===== src/rtl/mu_ledger.sv =====
// mu_ledger: upstream sequencer and accumulator for mu_alu.
//
// It takes μ-cost charge requests, buffers them in a small FIFO, and drives
// the mu_alu handshake. It keeps a saturating Q16.16 running total and sticky
// error flags. A direct charge takes one ALU ADD. An info-gain charge takes an
// INFO_GAIN transaction, then an ADD of the returned gain.
//
// Ports:
//   clk, rst_n          system clock, asynchronous active-low reset
//   clear               synchronous ledger clear (total, flags, FIFO, FSM)
//   req_valid/ready     request handshake; ready is registered (!full)
//   req_kind/a/b        0: direct charge of a (Q16.16); 1: info gain a->b
//   alu_op/operand_a/b  held stable from issue until the response or abort
//   alu_valid           one-cycle issue strobe
//   alu_result/ready/overflow  response from mu_alu
//   mu_total            accumulated μ-cost, Q16.16, clamps at MU_MAX
//   mu_saturated, err_bad_req, err_timeout   sticky status flags
//   fifo_count          request FIFO occupancy
//   busy                FSM not idle or FIFO not empty
module mu_ledger #(
    parameter int          FIFO_DEPTH     = 4,
    parameter int          TIMEOUT_CYCLES = 64,
    parameter logic [31:0] MU_MAX         = 32'h7FFFFFFF
) (
    input  logic                          clk,
    input  logic                          rst_n,
    input  logic                          clear,
    input  logic                          req_valid,
    output logic                          req_ready,
    input  logic                          req_kind,
    input  logic [31:0]                   req_a,
    input  logic [31:0]                   req_b,
    output logic [2:0]                    alu_op,
    output logic [31:0]                   alu_operand_a,
    output logic [31:0]                   alu_operand_b,
    output logic                          alu_valid,
    input  logic [31:0]                   alu_result,
    input  logic                          alu_ready,
    input  logic                          alu_overflow,
    output logic [31:0]                   mu_total,
    output logic                          mu_saturated,
    output logic                          err_bad_req,
    output logic                          err_timeout,
    output logic [$clog2(FIFO_DEPTH):0]   fifo_count,
    output logic                          busy
);

    localparam int PTR_W = $clog2(FIFO_DEPTH);
    localparam int CNT_W = PTR_W + 1;
    localparam int TO_W  = $clog2(TIMEOUT_CYCLES + 1);

    localparam logic [2:0]       OP_ADD  = 3'd0;
    localparam logic [2:0]       OP_GAIN = 3'd5;
    localparam logic [PTR_W-1:0] PTR_ONE = PTR_W'(1);
    localparam logic [CNT_W-1:0] CNT_ONE = CNT_W'(1);
    localparam logic [CNT_W-1:0] CNT_ZERO = CNT_W'(0);
    localparam logic [CNT_W-1:0] CNT_FULL = CNT_W'(FIFO_DEPTH);
    localparam logic [TO_W-1:0]  TO_ONE  = TO_W'(1);
    localparam logic [TO_W-1:0]  TO_LAST = TO_W'(TIMEOUT_CYCLES - 1);

    typedef enum logic [2:0] {
        ST_IDLE       = 3'd0,
        ST_ISSUE_GAIN = 3'd1,
        ST_WAIT_GAIN  = 3'd2,
        ST_ISSUE_ADD  = 3'd3,
        ST_WAIT_ADD   = 3'd4
    } state_t;

    // FIFO storage and pointers
    logic                 kind_mem_r [FIFO_DEPTH];
    logic [31:0]          a_mem_r    [FIFO_DEPTH];
    logic [31:0]          b_mem_r    [FIFO_DEPTH];
    logic [PTR_W-1:0]     wr_ptr_r;
    logic [PTR_W-1:0]     rd_ptr_r;
    logic [CNT_W-1:0]     count_r;
    logic [CNT_W-1:0]     count_next_s;
    logic                 req_ready_r;
    logic                 push_s;
    logic                 pop_s;
    logic                 head_kind_s;
    logic [31:0]          head_a_s;
    logic [31:0]          head_b_s;

    // Sequencer state and registered outputs
    state_t               state_r;
    logic [TO_W-1:0]      wait_cnt_r;
    logic [2:0]           alu_op_r;
    logic [31:0]          alu_a_r;
    logic [31:0]          alu_b_r;
    logic                 alu_valid_r;
    logic [31:0]          mu_total_r;
    logic                 mu_sat_r;
    logic                 err_bad_r;
    logic                 err_to_r;

    // clear wins over both FIFO ports; the FSM only pops from IDLE
    assign push_s = req_valid && req_ready_r && (count_r != CNT_FULL) && !clear;
    assign pop_s  = (state_r == ST_IDLE) && (count_r != CNT_ZERO) && !clear;

    assign head_kind_s = kind_mem_r[rd_ptr_r];
    assign head_a_s    = a_mem_r[rd_ptr_r];
    assign head_b_s    = b_mem_r[rd_ptr_r];

    // Next FIFO occupancy; a simultaneous push and pop leaves it unchanged
    always_comb begin
        count_next_s = count_r;
        case ({push_s, pop_s})
            2'b10:   count_next_s = count_r + CNT_ONE;
            2'b01:   count_next_s = count_r - CNT_ONE;
            default: count_next_s = count_r;
        endcase
    end

    // Request FIFO: storage, wrapping pointers, occupancy and registered ready
    always_ff @(posedge clk or negedge rst_n) begin
        if (!rst_n) begin
            for (int i = 0; i < FIFO_DEPTH; i++) begin
                kind_mem_r[i] <= 1'b0;
                a_mem_r[i]    <= 32'd0;
                b_mem_r[i]    <= 32'd0;
            end
            wr_ptr_r    <= {PTR_W{1'b0}};
            rd_ptr_r    <= {PTR_W{1'b0}};
            count_r     <= CNT_ZERO;
            req_ready_r <= 1'b0;
        end else if (clear) begin
            wr_ptr_r    <= {PTR_W{1'b0}};
            rd_ptr_r    <= {PTR_W{1'b0}};
            count_r     <= CNT_ZERO;
            req_ready_r <= 1'b1;
        end else begin
            if (push_s) begin
                kind_mem_r[wr_ptr_r] <= req_kind;
                a_mem_r[wr_ptr_r]    <= req_a;
                b_mem_r[wr_ptr_r]    <= req_b;
                wr_ptr_r             <= wr_ptr_r + PTR_ONE;
            end
            if (pop_s) begin
                rd_ptr_r <= rd_ptr_r + PTR_ONE;
            end
            count_r     <= count_next_s;
            req_ready_r <= (count_next_s != CNT_FULL);
        end
    end

    // Sequencer FSM: pops requests, issues ALU transactions, accumulates total
    always_ff @(posedge clk or negedge rst_n) begin
        if (!rst_n) begin
            state_r     <= ST_IDLE;
            wait_cnt_r  <= {TO_W{1'b0}};
            alu_op_r    <= OP_ADD;
            alu_a_r     <= 32'd0;
            alu_b_r     <= 32'd0;
            alu_valid_r <= 1'b0;
            mu_total_r  <= 32'd0;
            mu_sat_r    <= 1'b0;
            err_bad_r   <= 1'b0;
            err_to_r    <= 1'b0;
        end else if (clear) begin
            // A response still in flight is ignored because we are back in IDLE
            state_r     <= ST_IDLE;
            wait_cnt_r  <= {TO_W{1'b0}};
            alu_op_r    <= OP_ADD;
            alu_a_r     <= 32'd0;
            alu_b_r     <= 32'd0;
            alu_valid_r <= 1'b0;
            mu_total_r  <= 32'd0;
            mu_sat_r    <= 1'b0;
            err_bad_r   <= 1'b0;
            err_to_r    <= 1'b0;
        end else begin
            case (state_r)
                ST_IDLE: begin
                    alu_valid_r <= 1'b0;
                    if (pop_s) begin
                        if (mu_sat_r) begin
                            // Ledger is pinned at MU_MAX: discard without ALU traffic
                            state_r <= ST_IDLE;
                        end else if (!head_kind_s && head_a_s[31]) begin
                            err_bad_r <= 1'b1;
                            state_r   <= ST_IDLE;
                        end else if (!head_kind_s) begin
                            alu_op_r    <= OP_ADD;
                            alu_a_r     <= mu_total_r;
                            alu_b_r     <= head_a_s;
                            alu_valid_r <= 1'b1;
                            state_r     <= ST_ISSUE_ADD;
                        end else begin
                            alu_op_r    <= OP_GAIN;
                            alu_a_r     <= head_a_s;
                            alu_b_r     <= head_b_s;
                            alu_valid_r <= 1'b1;
                            state_r     <= ST_ISSUE_GAIN;
                        end
                    end else begin
                        state_r <= ST_IDLE;
                    end
                end
                ST_ISSUE_GAIN: begin
                    alu_valid_r <= 1'b0;
                    wait_cnt_r  <= {TO_W{1'b0}};
                    state_r     <= ST_WAIT_GAIN;
                end
                ST_WAIT_GAIN: begin
                    if (alu_ready) begin
                        if (alu_overflow) begin
                            mu_total_r <= MU_MAX;
                            mu_sat_r   <= 1'b1;
                            state_r    <= ST_IDLE;
                        end else begin
                            // The gain becomes the addend of the follow-up ADD
                            alu_op_r    <= OP_ADD;
                            alu_a_r     <= mu_total_r;
                            alu_b_r     <= alu_result;
                            alu_valid_r <= 1'b1;
                            state_r     <= ST_ISSUE_ADD;
                        end
                    end else if (wait_cnt_r == TO_LAST) begin
                        err_to_r <= 1'b1;
                        state_r  <= ST_IDLE;
                    end else begin
                        wait_cnt_r <= wait_cnt_r + TO_ONE;
                    end
                end
                ST_ISSUE_ADD: begin
                    alu_valid_r <= 1'b0;
                    wait_cnt_r  <= {TO_W{1'b0}};
                    state_r     <= ST_WAIT_ADD;
                end
                ST_WAIT_ADD: begin
                    if (alu_ready) begin
                        // Bit 31 set means the unsigned sum left the positive Q16.16 range
                        if (alu_overflow || alu_result[31] || (alu_result > MU_MAX)) begin
                            mu_total_r <= MU_MAX;
                            mu_sat_r   <= 1'b1;
                        end else begin
                            mu_total_r <= alu_result;
                        end
                        state_r <= ST_IDLE;
                    end else if (wait_cnt_r == TO_LAST) begin
                        err_to_r <= 1'b1;
                        state_r  <= ST_IDLE;
                    end else begin
                        wait_cnt_r <= wait_cnt_r + TO_ONE;
                    end
                end
                default: begin
                    alu_valid_r <= 1'b0;
                    state_r     <= ST_IDLE;
                end
            endcase
        end
    end

    assign req_ready     = req_ready_r;
    assign alu_op        = alu_op_r;
    assign alu_operand_a = alu_a_r;
    assign alu_operand_b = alu_b_r;
    assign alu_valid     = alu_valid_r;
    assign mu_total      = mu_total_r;
    assign mu_saturated  = mu_sat_r;
    assign err_bad_req   = err_bad_r;
    assign err_timeout   = err_to_r;
    assign fifo_count    = count_r;
    assign busy          = (state_r != ST_IDLE) || (count_r != CNT_ZERO);

endmodule


===== config.mk =====
export PLATFORM = asap7
export DESIGN_NAME = mu_ledger
export DESIGN_NICKNAME = d
export VERILOG_FILES = /design/src/rtl/mu_ledger.sv
export SDC_FILE = /design/constraint.sdc
export NUM_CORES = 1
export LEC_CHECK = 0
export ABC_AREA = 1
export BUFFER_PORTS_ARGS = -buffer_cell BUFx2_ASAP7_75t_R
export CAP_MARGIN = 10
export CORE_MARGIN = 1
export CORE_UTILIZATION = 45
export CORNER = TC
export CTS_CLUSTER_SIZE = 8
export DETAILED_ROUTE_END_ITERATION = 16
export GPL_TIMING_DRIVEN = 1
export PLACE_DENSITY = 0.65
export SYNTH_ARGS = -nofsm -noshare
export SYNTH_HDL_FRONTEND = slang
export SYNTH_SLANG_ARGS = --single-unit

===== constraint.sdc =====
# times in ps, capacitances in fF
create_clock -name clk -period 350 [get_ports clk]
set_input_delay 70 -clock clk [delete_from_list [all_inputs] [get_ports clk]]
set_output_delay 70 -clock clk [all_outputs]
set_load 1 [all_outputs]

==> impl_metrics.csv, run 1 <==
group,metric,value,unit
global_route,grt_max_degree,88,
floorplan,num_io_pins,211,
synth,ys_seq_elements,378,
placement,dp.cells,2764,
synth,ys_seq_area_frac,0.4847,
placement,gp_congestion,0.5757,
critical_path,slowest_stage,"DFFASRHQNx1",
placement,postPlaceCellArea,329.7,um2
global_route,grt_pass1_wl,10.61,mm
finish,final_nets,2798,
finish,layout_commonest_cell,"AO21x1",
synth,syn_area,295.6,um2
cts,numCtsBuffers,53,
cts,cts.clk_slew.worst_paths,11,ps
power_and_ir_drop,ir_drop,7.282,mV
sta,drv_slew,0,
sta,finalSetupViolations,0,
job,maxCapViolations,0,
finish,drive_gt1_frac,0.2545,
critical_path,max_stage_delay,75,ps
cts,cts-root-buf,"BUFx8",
floorplan,placementRows,94,
floorplan,die_y,27.63,um
power_and_ir_drop,pwr_density_cell,20310,nW/um2
critical_path,crit_chain,"INVx2 -> OAI21x1 -> NOR2x1 -> NOR2x2 -> INVx3 -> NAND2x1 -> AOI21x1 -> BUFx24 -> OAI21x1 -> OAI21x1",
critical_path,path_buf_inv,3,
floorplan,fp.dieW,27.63,um
finish,instances_no_fill,2931,
critical_path,startpoint_type,"register",
cts,cts_num_sinks,378,
global_route,grt_pass1_vias,18584,
sta,fin_setup_tns,0,ps
critical_path,worstPathRequired,422,ps
critical_path,crit_path_max_fanout,47,
synth,yosysWarnings,1,
synth,synth_area_per_cell,0.1466,um2
finish,antenna_cells,0,
sta,fin_ws,3.585,ps
placement,hpwl,4.661,mm
floorplan,die_area,763.4,um2
sta,worst_slew_pin_slew,147.5,ps
drt,viasPerCell,7.117,
drt,drt_iter0_drc,437,
placement,portBuffers,208,
synth,synth_cells,2017,
power_and_ir_drop,p_leak,260.8,nW
drt,ant_nets,0,
finish,layout_common_cells,"AO21x1, DFFASRHQNx1, TIEHIx1, NOR2x1, BUFx2",
sta,min_period_over_period,0.9898,
placement,place_ws,14.73,ps
sta,fin_crit,346.4,ps
min_path,hold_class,"input pin to asynchronous set/reset pin",
drt,dr.pass1.iters,5,
drt,drt_wl_total,6.880,mm
finish,fillers,3406,
sta,fin_hold_ws,11.08,ps
cts,tritoncts,"done",
drt,wl_per_cell,2.347,um
cts,clockBufferDepth,3,
finish,fin_area,355.1,um2
critical_path,worstSetupPathType,"register to register",
sta,hold_violations,0,
sta,relSlewSlack,0.5390,
finish,area_growth,20.12,%
critical_path,end_kind,"register",
critical_path,critPathTopFamily,"compound AO/OA/AOI/OAI gates",
drt,drcViolationCount,0,
synth,yosysUniqueCellTypes,34,
global_route,grt_use_total,0.1074,
cts,ctsHtreeMaxLevel,2,
global_route,gr-total-overflow,0,
floorplan,core,649.6,um2
critical_path,path_common_cell,"OAI21x1",
finish,post-route-util,0.5466,
drt,num_vias,20861,
sta,fmax,2887,MHz
cts,clk_latency,100,ps
power_and_ir_drop,design_power_total,7.210,mW
finish,multi_input_area,131.4,um2
outcome,status,"finished, final reports clean",
floorplan,start_util,0.4550,
sta,clock-skew-final,10.23,ps
finish,ff_latch_area,143.3,um2
critical_path,cp.arrival,419,ps
[cells in the mapped netlist, drive strengths merged]
cell type / count / area [um2]
AOI21: 38 / 4.432
NOR2: 350 / 30.85
AO22: 1 / 0.1312
OA22: 31 / 4.520
DFFASRHQN: 378 / 143.3
OAI22: 62 / 9.040
OA21: 14 / 1.429
AND3: 10 / 0.8748
BUF: 154 / 14.92
TIEHI: 1 / 0.04374
OAI21: 174 / 20.30
NAND3: 7 / 1.123
XOR2: 4 / 0.6415
OR3: 2 / 0.1750
INV: 132 / 5.905
FA: 1 / 0.2041
AND2: 168 / 14.70
NOR3: 1 / 0.1604
AO21: 422 / 36.92
AOI211: 1 / 0.1750
NAND2: 62 / 5.424
AND4: 2 / 0.2041
AO32: 1 / 0.1166
TIELO: 1 / 0.04374
[power breakdown]
group / switching [mW] / internal (mW) / leakage, nW / total, mW
Clock: 0.549 / 1.00 / 26.7 / 1.55
Sequential: 0.348 / 1.93 / 64.8 / 2.28
Combinational: 1.82 / 1.56 / 169 / 3.38
[worst min-delay path, stage by stage]
cell and delay [ps]:
BUFx2 13, BUFx2 16, BUFx8 29
[worst paths after layout]
check                              start                 to  slack (ps)  cells after the start
setup / recovery             rd_ptr_r[1]  alu_operand_b[12]           4                     10
hold / removal                     rst_n        b_mem_r[87]          11                      3
setup reg to reg             rd_ptr_r[1]  alu_operand_b[12]           4                     10
hold reg to reg                alu_valid          alu_valid          59                      1
max in group asynchronous          rst_n        a_mem_r[97]         232                      4
min in group clk           alu_result[4]        mu_total[4]          12                      4
[final cells by class]
cell class | count | share of cell area
Clock buffer | 54 | 0.04673
Clock inverter | 2 | 0.001355
Inverter | 132 | 0.01679
Multi-Input combinational cell | 1351 | 0.3702
Sequential cell | 378 | 0.4035
Tap cell | 236 | 0.01938
Tie cell | 380 | 0.04681
Timing Repair Buffer | 398 | 0.09522
[routing by layer]
layer	up-vias	routed length, um	GRT usage	part of all wire
M1	7599	-	-	-
M2	11744	2849	0.2955	0.41
M3	1348	2995	0.1874	0.44
M4	170	865	0.03234	0.13
M5	0	169	0.01919	0.025
M6	0	0	0	0
M7	-	0	0	0
[cell families after synthesis]
| kind of cell | Yosys count | share of synthesized area |
|---|---|---|
| buf+inv | 286 | 0.07043 |
| simple gates | 602 | 0.1810 |
| compound gates | 744 | 0.2607 |
| other cells | 2 | 0.0002959 |
| flops | 378 | 0.4847 |
| fa+ha+maj | 1 | 0.0006905 |
| xor+xnor | 4 | 0.002170 |
[sequential cells by signal, indices dropped and copies added, names as in the netlist]
register and cells:
a_mem_r 128, alu_op 1, alu_operand_a 32, alu_operand_b 32, alu_valid 1, b_mem_r 128, err_bad_req 1, err_timeout 1
fifo_count 3, kind_mem_r 4, mu_saturated 1, mu_total 31, rd_ptr_r 2, req_ready 1, state_r 3, wait_cnt_r 7
wr_ptr_r 2
[repair_timing]
item | CTS | global route
endpoints found under the hold margin | 335 | 3
setup buffers | 0 | 11
hold buffers | 98 | 1
endpoints found under the setup margin | 0 | 44
resized for setup | 0 | 2
No activity file was read; power rests on OpenSTA's default activity.
==> inputs of run 2 (changes only) <==
--- a/config.mk
+++ b/config.mk
@@ -6,7 +6,7 @@
 export NUM_CORES = 1
 export LEC_CHECK = 0
 export ABC_AREA = 1
-export BUFFER_PORTS_ARGS = -buffer_cell BUFx2_ASAP7_75t_R
+export BUFFER_PORTS_ARGS = -buffer_cell BUFx4_ASAP7_75t_R
 export CAP_MARGIN = 10
 export CORE_MARGIN = 1
 export CORE_UTILIZATION = 45
==> run 2 against run 1 <==
  * Sequential cell count unchanged
  * Combinational power grew 3%
  * Final area rose by 2.3%
  * Non-clock buffer count up 12
  * Critical endpoint is now alu_operand_a[0]
  * Global-route usage increased by 0.21 points
  * Setup slack better by 9.5 ps
  * Die area is the same
  * Largest cell class unchanged
  * Cell count grew 0.44%
  * First-iteration DRC count up 11%
  * Highest routed layer unchanged
  * Power is 1.8% higher
  * Via count grew 0.94%
  * Sequential power is essentially flat
==> impl_metrics.csv, run 2 (synthesized netlist as in run 1, its figures left out) <==
group,metric,value,unit
outcome,status,"finished, final reports clean",
critical_path,path_buf_inv,3,
sta,clock-skew-final,11.75,ps
power_and_ir_drop,design_power_total,7.341,mW
critical_path,regToRegSetupSlack,13,ps
drt,ant_nets,0,
critical_path,crit_path_max_fanout,38,
finish,antenna_cells,0,
placement,hpwl,4.916,mm
min_path,hold_class,"input pin to asynchronous set/reset pin",
sta,fin_setup_tns,0,ps
sta,drv_slew,0,
critical_path,path_common_cell,"BUFx3",
global_route,grt_pass1_wl,10.77,mm
cts,numCtsBuffers,53,
finish,fillers,3413,
power_and_ir_drop,ir_drop,9.682,mV
sta,grt_setup_unrepaired,"no",
cts,clockBufferDepth,3,
placement,portBuffers,208,
critical_path,max_stage_delay,70,ps
critical_path,end_kind,"register",
sta,min_period_over_period,0.9627,
critical_path,r2r_end,"alu_operand_a[0]",
global_route,gr-total-overflow,0,
critical_path,startpoint_type,"register",
floorplan,core,649.6,um2
critical_path,crit_chain,"BUFx3 -> BUFx3 -> AND2x2 -> OAI22x1 -> BUFx3 -> NAND2x1 -> OA21x2 -> OAI21x1",
cts,cts.clk_slew.worst_paths,11,ps
placement,gp_congestion,0.5719,
finish,area_growth,22.87,%
drt,dr.pass1.iters,4,
sta,relSlewSlack,0.4601,
drt,viasPerCell,7.153,
finish,layout_commonest_cell,"AO21x1",
critical_path,r2r_start,"rd_ptr_r[0]",
job,maxCapViolations,0,
placement,postPlaceCellArea,338.2,um2
power_and_ir_drop,p_leak,280.5,nW
drt,drt_iter0_drc,486,
sta,worst_slew_pin_slew,172.8,ps
finish,instances_no_fill,2944,
finish,multi_input_area,131.4,um2
floorplan,start_util,0.4550,
floorplan,die_area,763.4,um2
sta,finalSetupViolations,0,
global_route,grt_use_total,0.1096,
power_and_ir_drop,pwr_density_cell,20210,nW/um2
cts,cts-root-buf,"BUFx8",
placement,dp.cells,2786,
global_route,grt_pass1_vias,18926,
finish,ff_latch_area,143.3,um2
finish,drive_gt1_frac,0.2578,
critical_path,critPathTopFamily,"buffers and inverters",
drt,wl_per_cell,2.381,um
sta,fin_crit,336.9,ps
critical_path,cp.arrival,410,ps
global_route,grt_max_degree,76,
cts,ctsHtreeMaxLevel,2,
finish,final_nets,2810,
critical_path,slowest_stage,"DFFASRHQNx1",
floorplan,fp.dieW,27.63,um
critical_path,cp_num_cells,8,
floorplan,num_io_pins,211,
sta,hold_violations,0,
critical_path,startpoint,"rd_ptr_r[0]",
floorplan,placementRows,94,
cts,tritoncts,"done",
floorplan,die_y,27.63,um
cts,cts_num_sinks,378,
finish,fin_area,363.2,um2
drt,num_vias,21057,
critical_path,worstPathRequired,423,ps
drt,drcViolationCount,0,
critical_path,crit_end,"alu_operand_a[0]",
sta,fmax,2968,MHz
drt,drt_wl_total,7.009,mm
cts,clk_latency,103,ps
finish,reg_top3,"a_mem_r (128), b_mem_r (128)",
finish,layout_common_cells,"AO21x1, DFFASRHQNx1, TIEHIx1, NOR2x1, BUFx4",
critical_path,worstSetupPathType,"register to register",
critical_path,worstRegToRegCells,8,
## run 2: how the worst min path moves through the flow
stage / startpoint / end / slack, ps / cells past startpoint
after floorplan: rst_n / a_mem_r[0] / 49 / 0
after global placement: mu_total[25] / mu_total[25] / 62 / 1
after detailed placement: mu_total[28] / mu_total[28] / 61 / 1
after CTS: req_b[16] / b_mem_r[112] / 1 / 2
after global routing: rst_n / alu_operand_b[29] / 4 / 3
final: rst_n / alu_operand_b[29] / 8 / 3
## run 2: per-stage QoR
step | utilization | setup WS (ps) | hold slack, ps
after floorplan | - | 18.98 | 48.84
after detailed placement | 0.5207 | 7.972 | 61.06
after global placement | 0.5207 | 12.30 | 61.78
final | 0.5591 | 13.07 | 7.638
after CTS | 0.5585 | 7.879 | 1.139
after global routing | 0.5591 | 1.011 | 4.103
## run 2: per-layer routing
metal | wire length [um] | track usage | up-vias
M4 | 887 | 0.03007 | 170
M6 | 0 | 0 | 0
M5 | 168 | 0.01903 | 0
M1 | - | - | 7624
M2 | 2890 | 0.2996 | 11898
M3 | 3063 | 0.1950 | 1365
M7 | 0 | 0 | -
## run 2: cell type report
cell class,instances,area share
sequential,378,0.3945
clock buffer,54,0.04568
multi-input combinational,1351,0.3618
timing repair buffer,410,0.1144
tap,236,0.01895
tie,380,0.04576
inverter,132,0.01638
clock inverter,3,0.002529
## run 2: what timing repair did
| item | in CTS | in global routing |
|---|---|---|
| gates resized for setup | 0 | 4 |
| setup buffers | 0 | 3 |
| setup endpoints to repair | 0 | 22 |
| endpoints found under the hold margin | 311 | 2 |
| hold buffers | 97 | 1 |
## run 2: where the power goes
part | switching (mW) | internal, mW | leakage (nW)
sequential | 0.352 | 1.93 | 64.8
clock | 0.563 | 1.01 | 27.1
combinational | 1.83 | 1.66 | 189
total | 2.74 | 4.60 | 280
## run 2: worst reg2reg max path, delay by kind of cell, from the launching register on
family / cells / stage delay [ps]
buf+inv: 3 / 114
flops: 1 / 70
simple gates: 2 / 64
compound gates: 3 / 61
==> inputs of run 3 (changes only) <==
--- a/config.mk
+++ b/config.mk
@@ -9,12 +9,11 @@
 export BUFFER_PORTS_ARGS = -buffer_cell BUFx4_ASAP7_75t_R
 export CAP_MARGIN = 10
 export CORE_MARGIN = 1
-export CORE_UTILIZATION = 45
+export CORE_UTILIZATION = 30
 export CORNER = TC
 export CTS_CLUSTER_SIZE = 8
 export DETAILED_ROUTE_END_ITERATION = 16
 export GPL_TIMING_DRIVEN = 1
-export PLACE_DENSITY = 0.65
 export SYNTH_ARGS = -nofsm -noshare
 export SYNTH_HDL_FRONTEND = slang
 export SYNTH_SLANG_ARGS = --single-unit
==> run 3 against run 2 <==
  * The flow now finishes with violations (setup timing)
  * Die area rose by 46%
  * First-iteration DRC count increased by 0.82%
  * Combinational power rose by 1%
  * Cell count rose by 1.7%
  * Sequential cell count did not move
  * Routed wire length up 13%
  * Clock power barely moved
  * Global-route usage shrank 2.5 points
  * Register-to-register slack lost 18 ps
  * Final area is 0.61% higher
  * Count of clock-buffer cells in the layout is 1 lower
==> impl_metrics.csv, run 3 (synthesized netlist as in run 1, its figures left out) <==
group,metric,value,unit
drt,drcViolationCount,0,
cts,cts_setup_buffers,0,
drt,viasPerCell,7.123,
floorplan,placementRows,115,
cts,cts.clk_slew.worst_paths,11,ps
drt,wl_m2,3.274,mm
critical_path,crit_path_max_fanout,116,
cts,cts_num_sinks,378,
cts,numCtsBuffers,53,
drt,num_vias,21320,
outcome,status,"finished, violations left",
critical_path,end_kind,"register",
global_route,grt_use_total,0.08412,
job,maxCapViolations,0,
floorplan,die_y,33.39,um
drt,dr.pass1.iters,4,
finish,fillers,4584,
finish,drive_gt1_frac,0.2591,
cts,clockBufferDepth,3,
finish,fin_area,365.4,um2
sta,finalSetupViolations,6,
finish,area_growth,23.62,%
sta,fmax,2820,MHz
drt,wl_per_cell,2.654,um
critical_path,startpoint_type,"register",
floorplan,core,972.5,um2
placement,place_ws,14.20,ps
finish,antenna_cells,0,
critical_path,worstPathRequired,427,ps
cts,tritoncts,"done",
drt,wl_m4,784,um
floorplan,die_area,1115,um2
finish,final_nets,2807,
sta,hold_violations,0,
drt,drt_wl_total,7.942,mm
placement,hpwl,5.750,mm
sta,relSlewSlack,0.2706,
power_and_ir_drop,pwr_density_cell,20220,nW/um2
sta,min_period_over_period,1.013,
power_and_ir_drop,ir_drop,7.635,mV
placement,portBuffers,208,
global_route,gr-total-overflow,0,
global_route,grt_pass1_wl,11.73,mm
floorplan,start_util,0.3040,
global_route,grt_pass1_vias,19176,
critical_path,cp.arrival,432,ps
outcome,violations,"setup timing",
placement,gp_congestion,0.5782,
cts,ctsHtreeMaxLevel,2,
finish,layout_commonest_cell,"AO21x1",
sta,drv_slew,0,
global_route,grt_max_degree,117,
sta,fin_ws,-4.565,ps
placement,postPlaceCellArea,340.1,um2
power_and_ir_drop,design_power_total,7.388,mW
drt,drt_iter0_drc,490,
drt,ant_nets,0,
finish,reg_top3,"a_mem_r (128), b_mem_r (128)",
power_and_ir_drop,p_leak,281.4,nW
critical_path,worstSetupPathType,"register to register",
floorplan,num_io_pins,211,
floorplan,fp.dieW,33.39,um
drt,dr_wl_m3,3.641,mm
cts,clk_latency,106,ps
sta,worst_slew_pin_slew,233.4,ps
sta,fin_crit,354.6,ps
min_path,hold_class,"input pin to asynchronous set/reset pin",
sta,clock-skew-final,13.09,ps
cts,cts-root-buf,"BUFx8",
finish,layout_common_cells,"AO21x1, DFFASRHQNx1, TIEHIx1, NOR2x1, BUFx4",
run 3: cell count changes in the layout (fill, tap and decap cells not counted), moves of 3 or more:
cell,previous run,this run
BUFx6f,51,54
NAND2x1,62,57
AND2x4,0,3
BUFx3,47,42
AND2x2,168,165
NAND2x2,0,5
run 3: report_power, final:
group | total, mW | switching, mW | leakage (nW) | internal (mW)
logic | 3.53 | 1.86 | 190 | 1.66
clock network | 1.58 | 0.580 | 27.1 | 1.00
registers | 2.28 | 0.351 | 64.8 | 1.93
run 3: cell type report:
cell class,instances,area (um2),share of cell area
sequential,378,143.3,0.3921
clock inverter,4,1.473,0.004030
tie,380,16.62,0.04549
inverter,132,5.963,0.01632
timing repair buffer,407,41.51,0.1136
clock buffer,53,16.27,0.04453
multi-input combinational,1351,131.9,0.3609
tap,288,8.398,0.02298
run 3: metrics by stage:
| stage | cells | TNS (ps) | util | hold WS, ps |
|---|---|---|---|---|
| 2_1_floorplan | 2395 | 0 | - | 48.84 |
| 3_3_place_gp | 2838 | 0 | 0.3497 | 57.17 |
| 3_5_place_dp | 2838 | 0 | 0.3497 | 58.07 |
| 4_1_cts | 2993 | 0 | 0.3753 | 4.092 |
| 5_1_grt | 2993 | -44.18 | 0.3758 | 5.779 |
| 6_report | 2993 | -14.32 | 0.3758 | 11.10 |
run 3: worst max-delay path, cell delays in order (launching register included):
cell,delay (ps)
DFFASRHQNx1,72
INVx4,28
BUFx24,39
AO21x1,48
OAI22x1,32
NAND2x2,15
OAI21x1,11
AOI21x1,18
OAI21x1,17
run 3: final timing paths:
path / slack (ps) / start / end / cells after the start
max in group asynchronous: 241 / rst_n / b_mem_r[32] / 3
min reg2reg: 58 / alu_valid / alu_valid / 1
max reg2reg: -5 / rd_ptr_r[0] / alu_operand_b[16] / 8
min: 11 / rst_n / alu_operand_b[19] / 3
max: -5 / rd_ptr_r[0] / alu_operand_b[16] / 8
min in group clk: 12 / alu_result[18] / mu_total[18] / 4
run 3: what timing repair did:
action | in CTS | in global routing
hold buffers | 98 | 0
hold endpoints to repair | 335 | 0
endpoints found under the setup margin | 0 | 37
gates resized for setup | 0 | 8
run 3: layer usage:
metal,GRT usage,share of wire
M2,0.2123,0.41
M3,0.1586,0.46
M4,0.02543,0.099
M5,0.01805,0.030
M6,0,0
M7,0,0
